`config.mk`:
```
export PLATFORM = ihp-sg13g2
export DESIGN_NAME = l2_request_arbiter
export DESIGN_NICKNAME = d
export VERILOG_FILES = /design/src/rtl/l2_request_arbiter.sv
export SDC_FILE = /design/constraint.sdc
export NUM_CORES = 1
export LEC_CHECK = 0
export BUFFER_PORTS_ARGS = -buffer_cell sg13g2_buf_1
export CAP_MARGIN = 20
export CORE_AREA = 17 17 166 169
export DETAILED_ROUTE_END_ITERATION = 10
export DIE_AREA = 0 0 183 186
export PLACE_DENSITY = 0.54
export SLEW_MARGIN = 30
export SYNTH_ARGS = -nofsm -noshare
export SYNTH_HDL_FRONTEND = slang
export SYNTH_SLANG_ARGS = --single-unit
```
`constraint.sdc`:
```
create_clock -name clk -period 1.75 [get_ports clk]
set_clock_uncertainty 0.15 [all_clocks]
set_input_delay 0.175 -clock clk [delete_from_list [all_inputs] [get_ports clk]]
set_output_delay 0.175 -clock clk [all_outputs]
set_load 0.03 [all_outputs]
```
`src/rtl/l2_request_arbiter.sv`:
```
// Round-robin merge of per-core L1 request streams onto the single registered L2 request port.
// Optional L2_ARB_SKID_EN macro widens the output store from one register to a two-entry FIFO.
package l2_request_arbiter_pkg;
  typedef struct packed {
    logic        valid;
    logic [1:0]  req_type;
    logic [31:0] addr;
    logic [15:0] tag;
  } l2req_packet_t;
endpackage

module l2_request_arbiter
  import l2_request_arbiter_pkg::*;
#(
  parameter int unsigned NUM_REQUESTERS = 3
) (
  input  logic                                clk,
  input  logic                                reset,
  input  logic          [NUM_REQUESTERS-1:0]  req_valid,
  input  l2req_packet_t [NUM_REQUESTERS-1:0]  req_packet,
  output logic          [NUM_REQUESTERS-1:0]  req_ack,
  input  logic                                l2req_ready,
  output l2req_packet_t                       l2req_packet,
  output logic                                pc_event_l2_stall
);

`ifdef L2_ARB_SKID_EN
  localparam int unsigned DEPTH = 2;
`else
  localparam int unsigned DEPTH = 1;
`endif
  localparam int unsigned PTR_W = 1;
  // Two slots so the 1-bit pointer indexes cleanly; slot 1 stays idle when DEPTH is 1.
  localparam int unsigned SLOTS = 2;
  localparam int unsigned CNT_W = $clog2(DEPTH + 1);
  localparam int unsigned RR_W  = (NUM_REQUESTERS > 1) ? $clog2(NUM_REQUESTERS) : 1;

  l2req_packet_t    mem_q [SLOTS];
  logic [PTR_W-1:0] head_q, head_d, wr_idx;
  logic [CNT_W-1:0] count_q, count_d;
  logic [RR_W-1:0]  rr_q, rr_d, grant_idx;
  logic             out_valid, drain, can_accept, found, grant;
  int unsigned      idx, wr_sum;

  assign out_valid  = (count_q != '0);
  assign drain      = out_valid && l2req_ready;
  // A drain this cycle frees its slot for a same-cycle grant.
  assign can_accept = (count_q < CNT_W'(DEPTH)) || drain;

  always_comb begin
    found     = 1'b0;
    grant_idx = '0;
    idx       = 0;
    for (int unsigned k = 0; k < NUM_REQUESTERS; k++) begin
      idx = (32'(rr_q) + k) % NUM_REQUESTERS;
      if (!found && req_valid[idx]) begin
        found     = 1'b1;
        grant_idx = RR_W'(idx);
      end
    end
  end

  assign grant = found && can_accept && !reset;

  always_comb begin
    req_ack = '0;
    if (grant) req_ack[grant_idx] = 1'b1;
  end

  always_comb begin
    rr_d = rr_q;
    if (grant) rr_d = (grant_idx == RR_W'(NUM_REQUESTERS - 1)) ? '0 : grant_idx + 1'b1;
  end

  always_comb begin
    head_d = head_q;
    if (drain) head_d = (head_q == PTR_W'(DEPTH - 1)) ? '0 : head_q + 1'b1;
  end

  // Tail slot; at full with a drain this lands on the departing head slot.
  always_comb begin
    wr_sum = 32'(head_q) + 32'(count_q);
    if (wr_sum >= DEPTH) wr_sum = wr_sum - DEPTH;
    wr_idx = PTR_W'(wr_sum);
  end

  assign count_d = count_q + CNT_W'(grant) - CNT_W'(drain);

  always_ff @(posedge clk or posedge reset) begin
    if (reset) begin
      head_q  <= '0;
      count_q <= '0;
      rr_q    <= '0;
      for (int i = 0; i < SLOTS; i++) mem_q[i] <= '0;
    end else begin
      head_q  <= head_d;
      count_q <= count_d;
      rr_q    <= rr_d;
      if (grant) mem_q[wr_idx] <= req_packet[grant_idx];
    end
  end

  always_comb begin
    l2req_packet       = mem_q[head_q];
    l2req_packet.valid = out_valid;
  end

  assign pc_event_l2_stall = out_valid && !l2req_ready;

  a_ack_needs_valid : assert property (@(posedge clk) disable iff (reset)
    (req_ack & ~req_valid) == '0);
  a_ack_onehot : assert property (@(posedge clk) disable iff (reset) $onehot0(req_ack));
  a_count_max : assert property (@(posedge clk) disable iff (reset) count_q <= CNT_W'(DEPTH));

endmodule

```
---- After elaboration in Yosys (flattened, before gate mapping) ----
Cells that the tools add are included.
storage, ports and cells
  bits of input ports ..................... 159
  logic and storage cells ................. 74
  output and inout port bits .............. 55
  flip-flop bits (word level) ............. 106
cells by class
  add/subtract/negate cells ............... 8
  divide/modulo/power cells ............... 3
  reductions and logical operators ........ 13
  eq/ne operators ......................... 1
  muxes and demuxes ....................... 26
  magnitude comparators ................... 10
  bitwise operators ....................... 2
operators with widths
  cell                     count
  $mux W50                 3
  $bmux W51 S2             1
  $bwmux W102              1
  $mux W51                 2
  $lt A32 B3 Y1 const B    3
  $mod A32 B2 Y32 const B  2
  $demux W51 S1            1
  $mod A2 B2 Y32 const B   1
  $mux W1                  9
  $logic_and A1 B1 Y1      8
  $mux W2                  4
  $bmux W1 S2              3
  $ge A2 B1 Y1 const B     2
  $ge A2 B2 Y1 const B     2
  $logic_not A1 Y1         4
  $not A1 Y2               2
  $add A2 B1 Y3 const B    1
  $add A2 B2 Y3 const B    1
  $lt A2 B3 Y1 const B     1
  $mux W3                  1
  $add A1 B1 Y2            1
  $add A2 B1 Y2 const B    1
  $demux W1 S2             1
  $eq A2 B2 Y1 const B     1
  other kinds (7)          7

---- Logic depth before layout (Yosys ltp) ----
  word-level depth ........................ 15
  mapped depth ............................ 8
  mapped depth without buffers ............ 5

---- Worst setup path after synthesis ----
OpenSTA, ideal clock, no wires.
  path type ............................... register to register
  start point ............................. reg count_q
  end point ............................... reg mem_q[54] (netlist bit)
  buffers on the path ..................... 3
  cell stages (with the launch flop) ...... 9
  setup time .............................. 127 ps
  data required time ...................... 1,473 ps
  arrival time ............................ 1,036 ps
  clock period less this slack ............ 1,313 ps
  slack ................................... 437 ps
  path through ............................ dfrbpq_1 nor2b_1 or2_1 buf_4 or2_1 buf_8 buf_4 nand2_1 o21ai_1
between the ends
  word-level cells in the longest chain between the ends .. 9
  elaborated cells on any way between the ends .. 16
  those cells by class .................... add/sub (2); order compare (4); mux (4); bitwise (1); reduce/logical (5)
ends and longest elaborated chain
  item                                                                RTL line  source
  from (decl)                                                         40        logic [CNT_W-1:0] count_q, count_d;
  from (signal assigned)                                              97        count_q <= count_d;
  $add A1 B1 Y2                                                       82        wr_sum = 32'(head_q) + 32'(count_q);
  $ge A2 B1 Y1 or $sub A1 B1 Y1 (tied branches)                       83        if (wr_sum >= DEPTH) wr_sum = wr_sum - DEPTH;
  $mux W1                                                             83
  $not A1 Y2 (not written as such)                                    99        if (grant) mem_q[wr_idx] <= req_packet[grant_idx];
  $ge A2 B2 Y1 (not written as such) or $lt A2 B1 Y1 (tied branches)  99
  $logic_and A1 B1 Y1 (not written as such)                           99
  $mux W51 (not written as such)                                      99
  $demux W51 S1                                                       99
  $bwmux W102                                                         99
  to (signal, indexed assignment)                                     99
  to (decl)                                                           38        l2req_packet_t mem_q [SLOTS];
Several ways; a longest one is shown, not always the timed one.
A chain may end at the register's enable or synchronous reset.

---- Final worst setup path ----
  start point ............................. reg rr_q[1]
  end point ............................... out req_ack[1]
between the ends
  word-level cells in the longest chain between the ends .. 15
  elaborated cells on any way between the ends .. 29
  those cells by class .................... add/sub (2); div (3); order compare (2); mux (15); reduce/logical (7)
ends and longest elaborated chain
  item                                                                      RTL line  source
  from (decl)                                                               41        logic [RR_W-1:0] rr_q, rr_d, grant_idx;
  from (signal assigned)                                                    98        rr_q <= rr_d;
  parallel branches: the longest is 14 deep, another holds $mod A32 B2 Y32  n/a
  $mux W3 *                                                                 67        if (grant) req_ack[grant_idx] = 1'b1;
  to (decl)                                                                 21        output logic [NUM_REQUESTERS-1:0] req_ack,
Mark *: on every way between the ends. The select of a mux whose other input is x is not followed.

==> results.md <==
- Status: complete, no violations
- Synthesized instance count: 480
- # Taps: 0
- Worst setup SP type: flop
- ANT nets after route: 0
- Fin crit period: 1.52 ns
- Crit. End Element: primary output
- Via density: 5.44
- GRT Util Overall: 7.19%
- Hold Crit Class: in2reg
- Number of buffers created by CTS: 9
- DRC Markers: 0
- Core Box Area: 21900 µm²
- Top area cells in the synthesized netlist: dfrbpq_1 (40%), o21ai_1 (15%), a221oi_1 (11%)
- Yosys warns: 1
- Setup Viol. Count Final: 0
- Dominant cell type by area after synthesis: dfrbpq_1
- CP Data Required Time: 1.42 ns
- First-pass GRT wire length: 27.9 mm
- Pin count of the biggest net entering global routing: 9
- Maximum vdd drop: 5.34 mV
- Post-synth net total: 639
- Net total in the final layout: 881
- Avg WL per Cell: 25.8 µm
- Initial DRC Count: 205
- GRT Residual Overflow: 0
- Global placement routability congestion: 0.555
- MaxCap Viol Count: 0
- Yosys reg bits: 53
- Post-synth top cells: o21ai_1 (107), inv_1 (106), nor2_1 (54), dfrbpq_1 (53)
- Worst slew pin tran: 0.252 ns
- Setup CP Type: reg2out
- CP Max Fanout: 7
- Mapped Area: 6540 µm²
- DRT Pass-1 Iters: 4
- Part of the cycle the worst path needs: 86.6%
- Top cell type's share of synthesized area: 39.7%
- H-tree depth: 3
- Final max-slew violation count: 0
- DIE HEIGHT: 186 µm
- IO Pins: 214
- Seq/Total Area, Yosys: 39.7%
- Worst-skew pair later-pin latency: 0.17 ns
- Clock-pin slew on the worst setup and hold paths: 0.03 ns
- FP Rows: 39
- Finished Layout Cells: 723
- Crit path DAT: 1.19 ns
- Most common cell in the netlist: o21ai_1
- Max-fanout violation count: 0
- Final WL: 18.6 mm
- Dpl hpwl: 15.9 mm
- Die area: 34000 µm²
- Count of cell types in the netlist: 21
- Die X: 183 µm
- Rel. slew slack: 89.9%
- Port bufs: 210
- Initial antenna violation count: 0
- Area Growth Syn to Fin: 26.8%
- DR vias: 3932
- Leak pwr: 877 nW
- Placed insts: 711
- Pwr/cell area: 544 nW/µm²
- Pwr Total: 4.51 mW
- Sink Count: 53
- Final Hold Fails: 0
- CTS Root Cell: buf_8
- Setup Buffers After CTS: 0
- Max Freq: 660 MHz
- Average size of a mapped cell: 13.6 µm²
- Starting density of the core: 29.9%
- Proportion of layout cells with a drive suffix above 1: 5.67%
- Post-synth top flop: dfrbpq_1
- Vias in the first global route: 3997
- RSZ-0062 raised after global routing: no
- Ant. Diodes: 0
- CTS tree: done
- Setup TNS: 0 ns
- CTS Buffer Depth: 2
==> final cells by class <==
class                      instances  area [µm²]
clock buffer                       9         212
timing repair buffer             272        2240
inverter                         106         577
fill                            1485       13600
multi-input combinational        280        2650
clock inverter                     3        16.3
sequential                        53        2600
==> power breakdown <==
group | switching, mW | internal (mW)
clock network | 0.304 | 0.384
logic | 1.03 | 0.563
registers | 0.124 | 2.11
total | 1.45 | 3.06
==> final timing paths <==
kind,from,endpoint,slack [ns],cells after the start
min,reset,count_q$_DFF_PP0_,0.04,2
min in group asynchronous,reset,mem_q[63]$_DFFE_PP0P_,0.21,2
max,rr_q[1]$_DFFE_PP0P_,req_ack[1],0.23,6
min reg2reg,mem_q[94]$_DFFE_PP0P_,mem_q[94]$_DFFE_PP0P_,0.13,2
max reg2reg,count_q$_DFF_PP0_,mem_q[78]$_DFFE_PP0P_,0.24,8
max in group asynchronous,reset,mem_q[75]$_DFFE_PP0P_,0.76,4
==> per-layer routing <==
layer	wire length (µm)	track usage (%)	part of all wire, %
Metal2	10500	18.4	56
Metal3	7800	11.2	42
Metal4	336	0	1.8
Metal5	0	0	0
==> cell usage in the layout, fill, tap and decap left out, types with 2 or more instances in the layout <==
cell type    n
buf_1      242
inv_1      109
o21ai_1    107
nor2_1      54
dfrbpq_1    53
a221oi_1    51
nand2_1     51
buf_8       22
buf_2       13
buf_4        4
or2_1        2
nand2b_1     2
a21oi_1      2
a22oi_1      2
==> worst max-delay path, stage by stage (launching register included) <==
cell and delay [ns]:
dfrbpq_1 0.22, a21o_1 0.13, a221oi_1 0.17, buf_8 0.14, buf_1 0.11, and2_1 0.10
buf_1 0.14
==> flip-flops by register name (all words and copies together), names as in the netlist <==
signal / flops
rr_q: 2
mem_q: 50
count_q: 1
==> cell families after synthesis <==
group,after synthesis,share of synthesized area (%)
and+or+nand+nor,117,13.5
DFF,53,39.7
AOI/OAI and AO/OA,163,27.0
buffers and inverters,147,19.8
==> metrics by stage <==
step	setup WS (ns)	instance area [µm²]	utilization (%)	hold slack, ns
after global placement	0.173	8050	36.8	0.120
after global routing	0.0795	8290	37.9	0.0544
after detailed placement	0.0327	8060	36.9	0.125
final	0.234	8290	37.9	0.0406
after CTS	0.0196	8290	37.9	0.0463
after floorplan	0.289	6540	-	0.107
==> repair_timing <==
item                                    in CTS  in global routing
endpoints found under the setup margin       0                  5
gates resized for setup                      0                  2
hold buffers                                 0                  0
Note: power is estimated with default switching activity, not from simulation.
